===== src/rtl/dma_cfg_seq.sv =====
// DMA programming master: queued descriptors become SRC/DST/LEN/START writes.
// Define DMA_CFG_SEQ_BRESP_CHECK_EN to abort a descriptor on a non-OKAY write response.
module dma_cfg_seq #(
    parameter int          NUM_CH     = 4,
    parameter int          DESC_DEPTH = 4,
    parameter logic [31:0] CH_STRIDE  = 32'h200,
    localparam int         CH_W       = (NUM_CH > 1) ? $clog2(NUM_CH) : 1
) (
    input  logic              i_clk,
    input  logic              i_rst,
    input  logic [CH_W+95:0]  i_desc_msg,
    input  logic              i_desc_val,
    output logic              o_desc_rdy,
    output logic [43:0]       o_aw_msg,
    output logic              o_aw_val,
    input  logic              i_aw_rdy,
    output logic [72:0]       o_w_msg,
    output logic              o_w_val,
    input  logic              i_w_rdy,
    input  logic [5:0]        i_b_msg,
    input  logic              i_b_val,
    output logic              o_b_rdy,
    input  logic [CH_W-1:0]   i_done_msg,
    input  logic              i_done_val,
    output logic              o_done_rdy,
    output logic [NUM_CH-1:0] o_busy,
    output logic [15:0]       o_done_cnt,
    output logic [7:0]        o_err_cnt
);
    localparam int          PW  = $clog2(DESC_DEPTH);
    localparam int          NX  = 1 << CH_W;
    localparam logic [CH_W:0] NCH = NUM_CH[CH_W:0];

    typedef enum logic [1:0] {S_IDLE, S_AW, S_W, S_B} state_t;

    logic [CH_W+95:0] r_mem [DESC_DEPTH];
    logic [PW:0]      r_wp, r_rp;
    state_t           r_state, w_state_nx;
    logic [1:0]       r_idx, w_idx_nx;
    logic [CH_W-1:0]  r_ch, w_ch_nx;
    logic [31:0]      r_src, r_dst, r_len;
    logic             r_aw_val, r_w_val, r_b_rdy;
    logic [43:0]      r_aw_msg;
    logic [72:0]      r_w_msg;
    logic [NUM_CH-1:0] r_busy, w_busy_nx;
    logic [15:0]      r_done_cnt;
    logic [7:0]       r_err_cnt;

    logic             w_empty, w_full, w_push, w_pop, w_load;
    logic [CH_W+95:0] w_head;
    logic [CH_W-1:0]  w_head_ch;
    logic             w_head_ok;
    logic [NX-1:0]    w_busy_x;
    logic             w_drop_len0, w_drop_bad, w_set, w_resp_err, w_resp_bad;
    logic             w_done_hit, w_done_spur;
    logic [31:0]      w_addr, w_data;
    logic [1:0]       w_err_inc;
    logic [8:0]       w_err_sum;
    logic             w_unused;

    assign w_empty   = (r_wp == r_rp);
    assign w_full    = (r_wp[PW] != r_rp[PW]) && (r_wp[PW-1:0] == r_rp[PW-1:0]);
    assign w_push    = i_desc_val && o_desc_rdy;
    assign w_head    = r_mem[r_rp[PW-1:0]];
    assign w_head_ch = w_head[CH_W+95:96];
    assign w_head_ok = {1'b0, w_head_ch} < NCH;
    assign w_unused  = ^i_b_msg;

`ifdef DMA_CFG_SEQ_BRESP_CHECK_EN
    assign w_resp_bad = |i_b_msg[1:0];
`else
    assign w_resp_bad = 1'b0;
`endif

    always_comb begin
        w_busy_x = '0;
        w_busy_x[NUM_CH-1:0] = r_busy;
    end

    always_comb begin
        w_state_nx  = r_state;
        w_idx_nx    = r_idx;
        w_ch_nx     = r_ch;
        w_pop       = 1'b0;
        w_load      = 1'b0;
        w_drop_len0 = 1'b0;
        w_drop_bad  = 1'b0;
        w_set       = 1'b0;
        w_resp_err  = 1'b0;
        unique case (r_state)
            S_IDLE: if (!w_empty) begin
                if (!w_head_ok) begin
                    w_pop      = 1'b1;
                    w_drop_bad = 1'b1;
                end else if (w_head[95:64] == 32'd0) begin
                    w_pop       = 1'b1;
                    w_drop_len0 = 1'b1;
                end else if (!w_busy_x[w_head_ch]) begin
                    w_pop      = 1'b1;
                    w_load     = 1'b1;
                    w_ch_nx    = w_head_ch;
                    w_idx_nx   = 2'd0;
                    w_state_nx = S_AW;
                end
            end
            S_AW: if (i_aw_rdy) w_state_nx = S_W;
            S_W:  if (i_w_rdy) w_state_nx = S_B;
            S_B: if (i_b_val) begin
                if (w_resp_bad) begin
                    w_resp_err = 1'b1;
                    w_state_nx = S_IDLE;
                end else if (r_idx != 2'd3) begin
                    w_idx_nx   = r_idx + 2'd1;
                    w_state_nx = S_AW;
                end else begin
                    w_set      = 1'b1;
                    w_state_nx = S_IDLE;
                end
            end
            default: w_state_nx = S_IDLE;
        endcase
    end

    // Address is formed from next-state index so it is ready with aw_val.
    assign w_addr = 32'(w_ch_nx) * CH_STRIDE + {23'd0, w_idx_nx, 7'd0};

    always_comb begin
        unique case (r_idx)
            2'd0:    w_data = r_src;
            2'd1:    w_data = r_dst;
            2'd2:    w_data = r_len;
            default: w_data = 32'd1;
        endcase
    end

    assign w_done_hit  = i_done_val && w_busy_x[i_done_msg];
    assign w_done_spur = i_done_val && !w_busy_x[i_done_msg];

    // Clear applied before set, so a same-cycle START on the channel wins.
    always_comb begin
        w_busy_nx = r_busy;
        for (int c = 0; c < NUM_CH; c++) begin
            if (w_done_hit && i_done_msg == CH_W'(c)) w_busy_nx[c] = 1'b0;
            if (w_set && r_ch == CH_W'(c)) w_busy_nx[c] = 1'b1;
        end
    end

    assign w_err_inc = {1'b0, w_drop_bad} + {1'b0, w_resp_err} + {1'b0, w_done_spur};
    assign w_err_sum = {1'b0, r_err_cnt} + {7'd0, w_err_inc};

    always_ff @(posedge i_clk) begin
        if (w_push) r_mem[r_wp[PW-1:0]] <= i_desc_msg;
    end

    always_ff @(posedge i_clk) begin
        if (i_rst) begin
            r_wp       <= '0;
            r_rp       <= '0;
            r_state    <= S_IDLE;
            r_idx      <= '0;
            r_ch       <= '0;
            r_src      <= '0;
            r_dst      <= '0;
            r_len      <= '0;
            r_aw_val   <= 1'b0;
            r_w_val    <= 1'b0;
            r_b_rdy    <= 1'b0;
            r_aw_msg   <= '0;
            r_w_msg    <= '0;
            r_busy     <= '0;
            r_done_cnt <= '0;
            r_err_cnt  <= '0;
        end else begin
            if (w_push) r_wp <= r_wp + 1'b1;
            if (w_pop)  r_rp <= r_rp + 1'b1;
            if (w_load) begin
                r_src <= w_head[31:0];
                r_dst <= w_head[63:32];
                r_len <= w_head[95:64];
            end
            r_state    <= w_state_nx;
            r_idx      <= w_idx_nx;
            r_ch       <= w_ch_nx;
            r_aw_val   <= (w_state_nx == S_AW);
            r_w_val    <= (w_state_nx == S_W);
            r_b_rdy    <= (w_state_nx == S_B);
            r_aw_msg   <= (w_state_nx == S_AW) ? {12'd0, w_addr} : '0;
            r_w_msg    <= (w_state_nx == S_W) ? {8'hFF, 1'b1, 32'd0, w_data} : '0;
            r_busy     <= w_busy_nx;
            r_done_cnt <= r_done_cnt + {15'd0, w_drop_len0} + {15'd0, w_done_hit};
            r_err_cnt  <= w_err_sum[8] ? 8'hFF : w_err_sum[7:0];
        end
    end

    assign o_desc_rdy = !w_full && !i_rst;
    assign o_aw_val   = r_aw_val;
    assign o_aw_msg   = r_aw_msg;
    assign o_w_val    = r_w_val;
    assign o_w_msg    = r_w_msg;
    assign o_b_rdy    = r_b_rdy;
    assign o_done_rdy = 1'b1;
    assign o_busy     = r_busy;
    assign o_done_cnt = r_done_cnt;
    assign o_err_cnt  = r_err_cnt;
endmodule


===== config.mk =====
export PLATFORM = ihp-sg13g2
export DESIGN_NAME = dma_cfg_seq
export DESIGN_NICKNAME = d
export VERILOG_FILES = /design/src/rtl/dma_cfg_seq.sv
export SDC_FILE = /design/constraint.sdc
export NUM_CORES = 1
export LEC_CHECK = 0
export BUFFER_PORTS_ARGS = -buffer_cell sg13g2_buf_1
export CAP_MARGIN = 5
export CORE_MARGIN = 20
export CORE_UTILIZATION = 58
export DETAILED_ROUTE_END_ITERATION = 10
export GPL_ROUTABILITY_DRIVEN = 0
export PLACE_DENSITY = 0.81
export SLEW_MARGIN = 10
export SYNTH_ARGS = -nofsm -noshare
export SYNTH_HDL_FRONTEND = slang
export SYNTH_SLANG_ARGS = --single-unit

===== constraint.sdc =====
create_clock -name i_clk -period 1.9 [get_ports i_clk]
set_input_delay 0.095 -clock i_clk [delete_from_list [all_inputs] [get_ports i_clk]]
set_output_delay 0.095 -clock i_clk [all_outputs]
set_load 0.03 [all_outputs]

# Word level (Yosys, flattened, before mapping)
# Memory sizes are Yosys's and may differ from the RTL's. A register that Yosys moved wholly into a read port is not among the register bits.
# Index checks and enable logic that the tools add are counted.
# Widths: inputs -> output; s select.
[classes] add_sub_neg=7 mul=0 n_div=0 order_cmp=2 eq_ne=18 shifts=0 muxes=50 bitwise_logic=2 n_reduce_logical=27
[ops] operator="$pmux 32 s3" n=1
[ops] operator="$mux 73" n=1
[ops] operator="$mux 2" n=17
[ops] operator="$add 16x1->16" n=2
[ops] operator="$logic_not 32->1" n=1
[ops] operator="$mux 1" n=26
[ops] operator="$eq 2x2->1 const B" n=9
[ops] operator="$logic_and 1x1->1" n=13
[ops] operator="$add 11x9->12" n=1
[ops] operator="$eq 2x1->1 const B" n=5
[ops] operator="$add 8x1->9" n=1
[ops] operator="$logic_not 2->1" n=4
[ops] operator="$mux 8" n=1
[ops] operator="$pmux 2 s4" n=1
[ops] operator="$reduce_bool 2->1" n=4
[ops] operator="$add 3x1->3 const B" n=2
[ops] operator="$lt 2x3->1 const B" n=2
[ops] operator="$bmux 1 s2" n=2
[ops] operator="$pmux 2 s2" n=1
[ops] operator="$reduce_or 2->1" n=2
[ops] operator="$eq 3x3->1" n=1
[ops] operator="$logic_not 1->1" n=3
[ops] operator="$add 2x1->2 const B" n=1
[ops] operator="$eq 2x2->1" n=1
[ops] operator="other kinds (3)" n=4
[word_totals] ff_bits=256 latch_bits=0 ramBits=392 mem_bits_ro=0 output_inout_bits=150 elab_cells=128 n_memories=1
[mem_list] name="r_mem" depth=4 width=98 read_ports=1 rd_ports_with_merged_regs=1 write_ports=1 line_no="36" source="logic [CH_W+95:0] r_mem [DESC_DEPTH];"

# Logic depth before layout (Yosys ltp)
# Gate-level depths: netlist of run 1.
[logic_depth] depth_word=9 ltp_mapped=12 depth_no_buf=7

# Worst setup path before layout of run 1
# Ideal clock, no wire load.
[synth_timing] kind="reg-to-reg" startpoint="register (tool-made name)" endpoint="register r_done_cnt[14] (netlist: o_done_cnt[14])" setup_ns=0.122 t_arrival_ns=1.640 setup_slack_ns=0.138 path_stages_with_launch=12 n_path_buf=4 synth_period_minus_slack_ns=1.762 path_cell_list="dfrbpq_1 > buf_16 > buf_16 > mux4_1 > nor4_2 > nand4_1 > buf_4 > nor4_2 > nor3_2 > buf_4 > nor4_2 > mux2_1"
[synth_lines] item="end signal: assignment" line_no="190" source="r_done_cnt <= r_done_cnt + {15'd0, w_drop_len0} + {15'd0, w_done_hit};"
[synth_lines] item="end: declaration" line_no="46" source="logic [15:0] r_done_cnt;"

==> results of run 1 <==
kinds of logic (layout without fill, tap and decap cells):
family / count (synthesis) / count (layout)
DFF: 569 / 569
muxes: 528 / 528
and+or+nand+nor: 359 / 359
buffers and inverters: 244 / 713
AOI/OAI and AO/OA: 175 / 175
xor gates and xnor gates: 13 / 13
other: 2 / 642
placed cells by master (no fill, tap or decap), types with 4 or more instances in the layout:
cell type	count
nor4_2	12
buf_4	17
and2_1	5
xor2_1	7
buf_2	39
inv_1	16
mux2_1	428
nand4_1	6
tielo	72
dlygate4sd3_1	88
nor2_2	37
mux4_1	100
tiehi	570
nand3b_1	4
nand2_2	105
nor2_1	27
nor3_2	7
nor2b_1	6
buf_8	37
nand2_1	113
buf_1	385
xnor2_1	6
a22oi_1	35
a21oi_2	89
nand3_1	10
or3_1	8
o21ai_1	15
buf_16	130
a21oi_1	32
dfrbpq_1	568
registers in the layout, indices dropped and copies added, names as in the netlist, named ones only:
signal	flops
o_b_rdy	1
o_aw_msg	4
r_wp	3
r_src	32
r_ch	2
r_len	32
o_done_cnt	16
r_idx	2
r_state	2
o_err_cnt	8
r_rp	3
o_aw_val	1
o_w_msg	33
r_dst	32
o_busy	4
r_mem	392
worst max-delay path, stage by stage (launching register included):
cell and delay [ps]:
dfrbpq_2 200, buf_16 90, buf_16 80, mux4_1 300, nor4_2 220, buf_1 120
and4_2 220, a21oi_2 90, nor2_2 80, nand2_2 110, buf_8 110, buf_2 80
buf_2 80, nor2_2 120
where the power goes:
part / switching (mW) / total, mW / internal (mW)
sequential: 1.19 / 21.1 / 19.9
clock: 3.63 / 11.1 / 7.48
combinational: 4.28 / 9.80 / 5.52
total: 9.10 / 42.0 / 32.9
path summary, 6_finish.rpt:
check | from | depth (start not counted) | end | slack (ps)
max | register | 13 | o_w_msg[31]$_SDFF_PP0_ | -160
min | i_desc_msg[29] | 2 | r_mem[2][29]$_DFFE_PP_ | 30
max reg2reg | register | 13 | o_w_msg[31]$_SDFF_PP0_ | -160
min reg2reg | r_dst[26]$_SDFFE_PP0P_ | 2 | r_dst[26]$_SDFFE_PP0P_ | 300
metal layers:
metal / track usage / part of all wire / vias up
Metal2: 0.293 / 0.54 / 8334
Metal4: 0.00320 / 0.038 / 6
Metal3: 0.172 / 0.42 / 443
Metal1: - / - / 8784
Metal5: 0.0000330 / 0.00060 / -
repair_timing:
| action | in CTS | in global routing |
|---|---|---|
| setup buffers | 22 | 49 |
| hold buffers | 88 | 0 |
| setup endpoints to repair | 172 | 403 |
| hold endpoints to repair | 304 | 0 |
| gates resized for setup | 125 | 243 |
| pin swaps | 59 | 89 |
| cloned | 0 | 0 |
cell type report:
cell class                 count  area share
inverter                      16     0.00150
clock buffer                  98      0.0720
clock inverter                 1   0.0000882
tie                          642      0.0755
multi-input combinational   1075       0.283
timing repair buffer         598       0.116
sequential                   569       0.452
stage by stage:
stage	total power, mW	cells	hold WS [ps]
after CTS	40.0	2954	3.74
after floorplan	25.6	2530	224
after global placement	27.7	2745	288
after global routing	43.1	2999	3.50
after detailed placement	28.0	2746	293
final	42.0	2999	32.6
==> impl_metrics.toml, run 1 <==
[run_status]
status = "finished with violations"
violations = "max-fanout violations, negative setup slack"

[clock_network]
path_clk_slew_ps = 30
cts_tree = "done"
cts_buffers = 89
ctsLongestPathBuffers = 3
cts_sinks = 569
cts_root_buf = "buf_16"
insertion_delay_ps = 330
h-tree-depth = 4

[timing]
worst_pin_slew_ps = 458
finalClockSkew_ps = 14.5
relSlewSlack = 0.817
rsz0062_at_grt = "yes"
setup_ws_ps = -158
finalCritPeriodShare = 1.08
fmax_ghz = 0.486
layout_min_cycle_time_ps = 2060
finalMaxSlewViolations = 0
setup_tns_ps = -7460
hold_violations = 0
finalSetupViolations = 140
drv_fanout = 1

[detailed_routing]
drt-metal2-wl_mm = 52.8
route.metal4.wl_mm = 3.69
routed-via-count = 17600
dr.pass1.iters = 4
drt-total-wl_mm = 97.1
first_iter_violations = 1043
avgViaCountPerCell = 5.86
drc_errors = 0
wl_metal3_mm = 40.6
wl_per_cell_um = 32.4
antenna_left = 0

[power_and_ir_drop]
p_per_area_mw_per_mm2 = 680
ir_drop_mv = 9.82
power_leakage_nw = 1650

[setup_path]
critical_path_class = "reg -> reg"
critPathMaxFanout = 8
critPathCaptureType = "register"
cp.arrival_ps = 2230
required_ps = 2070
cp-start-kind = "register"

[final_layout]
n_fill_cell = 2633
diodes = 0
final_area_mm2 = 0.0617
final_core_util = 0.781
regArea_mm2 = 0.0279
drive_above_1_share = 0.161
multi_input_area_mm2 = 0.0175
finalNetCount = 3104
area_delta_synth_final_pct = 32.6

[grt]
grtUsageTotal = 0.114
grt_max_degree = 17
grt_pass1_vias = 18400
grt_pass1_wl_mm = 139
globalRouteOverflowTotal = 0
antenna_found_initial = 0

[synth]
synth_xor_area_frac = 0.00405
yosys.area_share.simple = 0.0652
synth_area_leaders = "dfrbpq_1, mux2_1, mux4_1"
yosysUniqueCellTypes = 42
synth-compound-area-share = 0.0359
synth_comb_area_leader = "multiplexers"
yosysMostFrequentCell = "dfrbpq_1"
synth-seq-cells = 569
syn-instance-count = 1890
synth.avg_cell_area_um2 = 24.6
synth_top_area_cell = "dfrbpq_1"
muxShareOfSynthArea = 0.249
ys_warn_count = 1
synth_top_flop_cell = "dfrbpq_1"
ys_seq_area_frac = 0.599
synth_top_area_frac = 0.599
netlist_top_cells_count = "dfrbpq_1, mux2_1, nand2_1, buf_1, a21oi_1"
netlist_area_mm2 = 0.0466

[floorplan]
tap_cells = 0
row_count = 74
die_width_um = 323
coreArea_mm2 = 0.0791
fp.dieH_um = 323
dieArea_mm2 = 0.105
initial_core_util = 0.589
ioPinCount = 263

[flow_run]
maxCapViolCount = 0

[placement]
dp_slack_ps = -274
hpwl_mm = 69.1
port_buffers = 183
placed_area_mm2 = 0.0529

[worst_hold_path]
hp-class = "in -> reg"
(Power assumes the default switching activity.)
==> inputs of run 2 (changes only) <==
--- a/config.mk
+++ b/config.mk
@@ -8,10 +8,12 @@
 export BUFFER_PORTS_ARGS = -buffer_cell sg13g2_buf_1
 export CAP_MARGIN = 5
 export CORE_MARGIN = 20
-export CORE_UTILIZATION = 58
+export CORE_UTILIZATION = 60
+export CTS_BUF_LIST = sg13g2_buf_4 sg13g2_buf_8
 export DETAILED_ROUTE_END_ITERATION = 10
 export GPL_ROUTABILITY_DRIVEN = 0
-export PLACE_DENSITY = 0.81
+export GPL_TIMING_DRIVEN = 0
+export PLACE_DENSITY = 0.95
 export SLEW_MARGIN = 10
 export SYNTH_ARGS = -nofsm -noshare
 export SYNTH_HDL_FRONTEND = slang
==> run 2 against run 1 <==
The flow still finishes with violations (max-fanout violations, negative setup slack). Count of clock-buffer cells in the layout down 1. Routed wire length up 40%. Core utilization up 1.7 points. Register-to-register slack worse by 370 ps. Setup slack worse by 370 ps. Global-route usage up 3.7 points. First-iteration DRC count up 120%. Via count up 20%. Clock power down 36%. Die area down 2.9%. Non-clock buffer count up 85. Combinational power up 10%. Largest power group unchanged.
==> impl_metrics.toml, run 2 (same netlist as run 1, synthesis figures left out) <==
[placement]
dp_slack_ps = -1900
port_buffers = 179
hpwl_mm = 75.9
placed_area_mm2 = 0.0533

[timing]
hold_slack_ps = 56.9
hold_violations = 0
worst_pin_slew_ps = 442
setup_tns_ps = -61630
fmax_ghz = 0.412
finalCritPeriodShare = 1.28
finalSetupViolations = 195
rsz0062_at_grt = "yes"
layout_min_cycle_time_ps = 2430
setup_ws_ps = -528
relSlewSlack = 0.824
finalMaxSlewViolations = 0
finalClockSkew_ps = 23.1
drv_fanout = 1

[final_layout]
layout.cells.most_common = "tiehi"
final_area_mm2 = 0.0604
largest_reg_flops = 392
finalNetCount = 3189
mostFrequentLayoutCells = "tiehi, dfrbpq_1, mux2_1"
n_fill_cell = 2247
drive_above_1_share = 0.169
final_core_util = 0.798
area_delta_synth_final_pct = 29.8
diodes = 0

[clock_network]
insertion_delay_ps = 370
cts_tree = "done"
cts_sinks = 569
path_clk_slew_ps = 40
ctsLongestPathBuffers = 3
cts_root_buf = "buf_8"
h-tree-depth = 4
cts_buffers = 89

[grt]
antenna_found_initial = 0
grt_pass1_vias = 20000
grt_max_degree = 17
globalRouteOverflowTotal = 0
grt_pass1_wl_mm = 173
grtUsageTotal = 0.151

[worst_hold_path]
hold_end = "o_busy[1]$_SDFFE_PP0P_"
hp-class = "in -> reg"
holdCritStartpoint = "i_done_msg[0]"
holdPathStages = 4

[setup_path]
crit_chain = "buf_16 > buf_4 > buf_4 > mux4_1 > nor4_2 > nand4_1 > buf_4 > buf_2 > nor4_2 > nor3_2 > buf_8 > buf_16 > nor4_2 > mux2_1"
slowest_stage = "mux4_1"
cp.arrival_ps = 2670
path_delay_family = "simple AND/OR/NAND/NOR gates"
critPathCaptureType = "register"
required_ps = 2140
cp-start-kind = "register"
reg2reg_depth = 14
critPathMaxFanout = 8
cp_num_buf_inv = 7
critical_path_class = "reg -> reg"
r2r_setup_slack_ps = -530
worst_path_largest_cell_delay_ps = 280
r2r_end = "o_done_cnt[14]$_SDFF_PP0_"

[power_and_ir_drop]
power_leakage_nw = 1530
p_per_area_mw_per_mm2 = 649
ir_drop_mv = 11.2

[detailed_routing]
avgViaCountPerCell = 6.85
drt-total-wl_mm = 136
first_iter_violations = 2330
drt-metal2-wl_mm = 64.3
dr.pass1.iters = 5
antenna_left = 0
wl_metal3_mm = 50.4
drc_errors = 0
route.metal4.wl_mm = 20.8
wl_per_cell_um = 44.1
routed-via-count = 21100

[floorplan]
coreArea_mm2 = 0.0758
initial_core_util = 0.615
fp.dieH_um = 319
die_width_um = 319
ioPinCount = 263
dieArea_mm2 = 0.101
tap_cells = 0
row_count = 72

[run_status]
violations = "max-fanout violations, negative setup slack"
status = "finished with violations"

[flow_run]
maxCapViolCount = 0
[run 2: area by class of cell]
| cell class | count | area (um^2) | area share |
|---|---|---|---|
| Buffer | 222 | 2360 | 0.0390 |
| Clock inverter | 2 | 23.6 | 0.000390 |
| Tie cell | 642 | 4660 | 0.0771 |
| Clock buffer | 97 | 2290 | 0.0379 |
| Inverter | 16 | 87.1 | 0.00144 |
| Sequential cell | 569 | 27900 | 0.461 |
| Timing Repair Buffer | 461 | 5640 | 0.0934 |
| Multi-Input combinational cell | 1075 | 17500 | 0.290 |
[run 2: how the worst max path moves through the flow]
stage	start	endpoint	cells after the start
2_1_floorplan	register	o_done_cnt[14]$_SDFF_PP0_	11
3_3_place_gp	register	o_aw_msg[7]$_SDFF_PP0_	11
3_5_place_dp	register	o_aw_msg[7]$_SDFF_PP0_	15
4_1_cts	register	o_done_cnt[14]$_SDFF_PP0_	14
5_1_grt	register	o_done_cnt[14]$_SDFF_PP0_	14
6_report	register	o_done_cnt[14]$_SDFF_PP0_	14
[run 2: metal layers]
layer	GRT usage	vias to the layer above	part of all wire
Metal1	-	8943	-
Metal2	0.389	10200	0.47
Metal3	0.207	1853	0.37
Metal4	0.0290	76	0.15
Metal5	0	-	0.0048
[run 2: repair_timing]
action / in CTS / in global routing
resized for setup: 287 / 168
setup buffers: 63 / 24
hold buffers: 98 / 0
cloned: 0 / 0
pin swaps: 113 / 53
endpoints found under the setup margin: 236 / 350
endpoints found under the hold margin: 391 / 0
[run 2: worst register-to-register path: stages, from the launching register on]
cell	delay, ps
dfrbpq_1	220
buf_16	110
buf_4	110
buf_4	170
mux4_1	280
nor4_2	160
nand4_1	270
buf_4	150
buf_2	100
nor4_2	160
nor3_2	90
buf_8	90
buf_16	70
nor4_2	150
mux2_1	190
[run 2: report_power, final]
group	internal, mW	switching (mW)	total, mW
combinational	5.52	5.28	10.8
sequential	19.8	1.44	21.3
clock	3.77	3.37	7.15
total	29.1	10.1	39.2
[run 2: through the flow]
step,power [mW],std cells
2_1_floorplan,25.6,2530
4_1_cts,36.6,3067
6_report,39.2,3084
3_5_place_dp,27.9,2822
3_3_place_gp,27.2,2709
5_1_grt,39.8,3084
==> inputs of run 3 (changes only) <==
--- a/config.mk
+++ b/config.mk
@@ -8,12 +8,13 @@
 export BUFFER_PORTS_ARGS = -buffer_cell sg13g2_buf_1
 export CAP_MARGIN = 5
 export CORE_MARGIN = 20
-export CORE_UTILIZATION = 60
+export CORE_UTILIZATION = 40
 export CTS_BUF_LIST = sg13g2_buf_4 sg13g2_buf_8
 export DETAILED_ROUTE_END_ITERATION = 10
 export GPL_ROUTABILITY_DRIVEN = 0
 export GPL_TIMING_DRIVEN = 0
-export PLACE_DENSITY = 0.95
+export HOLD_SLACK_MARGIN = 0.06
+export PLACE_DENSITY = 0.71
 export SLEW_MARGIN = 10
 export SYNTH_ARGS = -nofsm -noshare
 export SYNTH_HDL_FRONTEND = slang
==> constraint.sdc (replaced) <==
create_clock -name i_clk -period 1.9 [get_ports i_clk]
set_input_delay 0.38 -clock i_clk [delete_from_list [all_inputs] [get_ports i_clk]]
set_output_delay 0.38 -clock i_clk [all_outputs]
set_load 0.03 [all_outputs]
==> run 3 against run 2 <==
The flow still finishes with violations (max-fanout violations, negative setup slack). Combinational power is 13% lower. Sequential power fell by 2%. Power fell by 5.6%. Die area is 43% higher. Core utilization down 29 points. Setup slack better by 280 ps. Critical endpoint is now o_aw_msg[7]$_SDFF_PP0_.
==> impl_metrics.toml, run 3 (same netlist as run 1, synthesis figures left out) <==
[placement]
hpwl_mm = 78.2
placed_area_mm2 = 0.0533
dp_slack_ps = -1740
port_buffers = 179

[clock_network]
h-tree-depth = 4
cts_hold_buf = 0
cts_tree = "done"
insertion_delay_ps = 380
cts_buffers = 89
ctsLongestPathBuffers = 3
cts_root_buf = "buf_8"
path_clk_slew_ps = 30
cts_sinks = 569

[timing]
hold_slack_ps = 232
layout_min_cycle_time_ps = 2150
finalMaxSlewViolations = 0
finalClockSkew_ps = 14.5
finalSetupViolations = 158
finalCritPeriodShare = 1.13
fmax_ghz = 0.466
setup_ws_ps = -247
relSlewSlack = 0.828
setup_tns_ps = -28190
rsz0062_at_grt = "yes"
drv_fanout = 1
hold_violations = 0
worst_pin_slew_ps = 432

[worst_hold_path]
holdPathStages = 2
hp-class = "in -> reg"
holdCritStartpoint = "i_desc_msg[72]"

[setup_path]
path_delay_family = "buffers and inverters"
worst_path_largest_cell_delay_ps = 270
slowest_stage = "mux4_1"
critPathMaxFanout = 8
reg2reg_depth = 15
cp.arrival_ps = 2390
required_ps = 2140
cp_num_buf_inv = 9
cp-start-kind = "register"
critPathCaptureType = "register"
r2r_setup_slack_ps = -250
cp_common_cell = "buf_16"
critical_path_class = "reg -> reg"
r2r_end = "o_aw_msg[7]$_SDFF_PP0_"
cp_num_cells = 15
worstSetupEndpoint = "o_aw_msg[7]$_SDFF_PP0_"
crit_chain = "buf_16 > buf_16 > buf_16 > buf_2 > mux4_1 > nor4_2 > nand4_1 > buf_4 > o21ai_1 > buf_4 > buf_16 > buf_16 > buf_16 > nand3_1 > nor3_2"

[run_status]
status = "finished with violations"
violations = "max-fanout violations, negative setup slack"

[power_and_ir_drop]
pwr-share-seq = 0.563
power_frac_clock = 0.184
p_per_area_mw_per_mm2 = 635
power_leakage_nw = 3910
power_switching_share = 0.219
total_power_mw = 37.0
p_comb_frac = 0.254
power.internal_mw = 28.9
p_sw_mw = 8.13
ir_drop_mv = 36.8

[final_layout]
final_area_mm2 = 0.0583
area_delta_synth_final_pct = 25.3
layout.cells.most_common = "tiehi"
finalNetCount = 3086
diodes = 0
largest_reg_flops = 392
drive_above_1_share = 0.144
mostFrequentLayoutCells = "tiehi, dfrbpq_1, mux2_1"

[floorplan]
dieArea_mm2 = 0.145
tap_cells = 0
ioPinCount = 263
die_width_um = 381
fp.dieH_um = 381
coreArea_mm2 = 0.115
row_count = 89
initial_core_util = 0.406

[grt]
grt_pass1_vias = 17800
globalRouteOverflowTotal = 0
grt_pass1_wl_mm = 143
grtUsageTotal = 0.0875
antenna_found_initial = 1
grt_max_degree = 17

[detailed_routing]
dr.pass1.iters = 5
wl_per_cell_um = 33.5
avgViaCountPerCell = 5.60
antenna_left = 0
routed-via-count = 16700
drc_errors = 0
drt-total-wl_mm = 99.9
first_iter_violations = 832

[flow_run]
maxCapViolCount = 0
## run 3: through the flow
stage | cells | utilization
finish | 2981 | 0.509
global route | 2981 | 0.509
CTS | 2961 | 0.501
detailed placement | 2823 | 0.465
global placement | 2709 | 0.458
floorplan | 2530 | -
## run 3: cell type report
type / instances / area, um^2
timing repair buffer: 358 / 4000
buffer: 222 / 2360
inverter: 16 / 88.9
clock buffer: 97 / 2290
multi-input combinational: 1075 / 17100
tie: 642 / 4660
clock inverter: 2 / 23.6
sequential: 569 / 27900
fill: 6052 / 56300
## run 3: per-layer routing
layer / wire length [um] / track usage
Metal4: 2200 / 0.00203
Metal3: 45200 / 0.143
Metal5: 108 / 0.000353
Metal2: 52400 / 0.211
## run 3: worst min-delay path by stage
stage	end
2_1_floorplan	r_len[0]$_SDFFE_PP0P_
3_3_place_gp	r_src[2]$_SDFFE_PP0P_
3_5_place_dp	r_len[2]$_SDFFE_PP0P_
4_1_cts	r_mem[2][72]$_DFFE_PP_
5_1_grt	r_mem[2][72]$_DFFE_PP_
6_report	r_mem[2][72]$_DFFE_PP_
## run 3: power groups by stage
stage          Combinational [mW]  Sequential (mW)  Clock, mW
3_5_place_dp                 6.95             21.0          0
2_1_floorplan                4.97             20.6          0
4_1_cts                      8.53             20.8       6.86
6_report                     9.39             20.8       6.80
3_3_place_gp                 6.57             20.8          0
5_1_grt                      9.96             21.0       7.27
## run 3: repair_timing
item	in CTS	in global routing
gates resized for setup	233	127
pin swaps	87	27
endpoints found under the setup margin	333	283
setup buffers	43	27
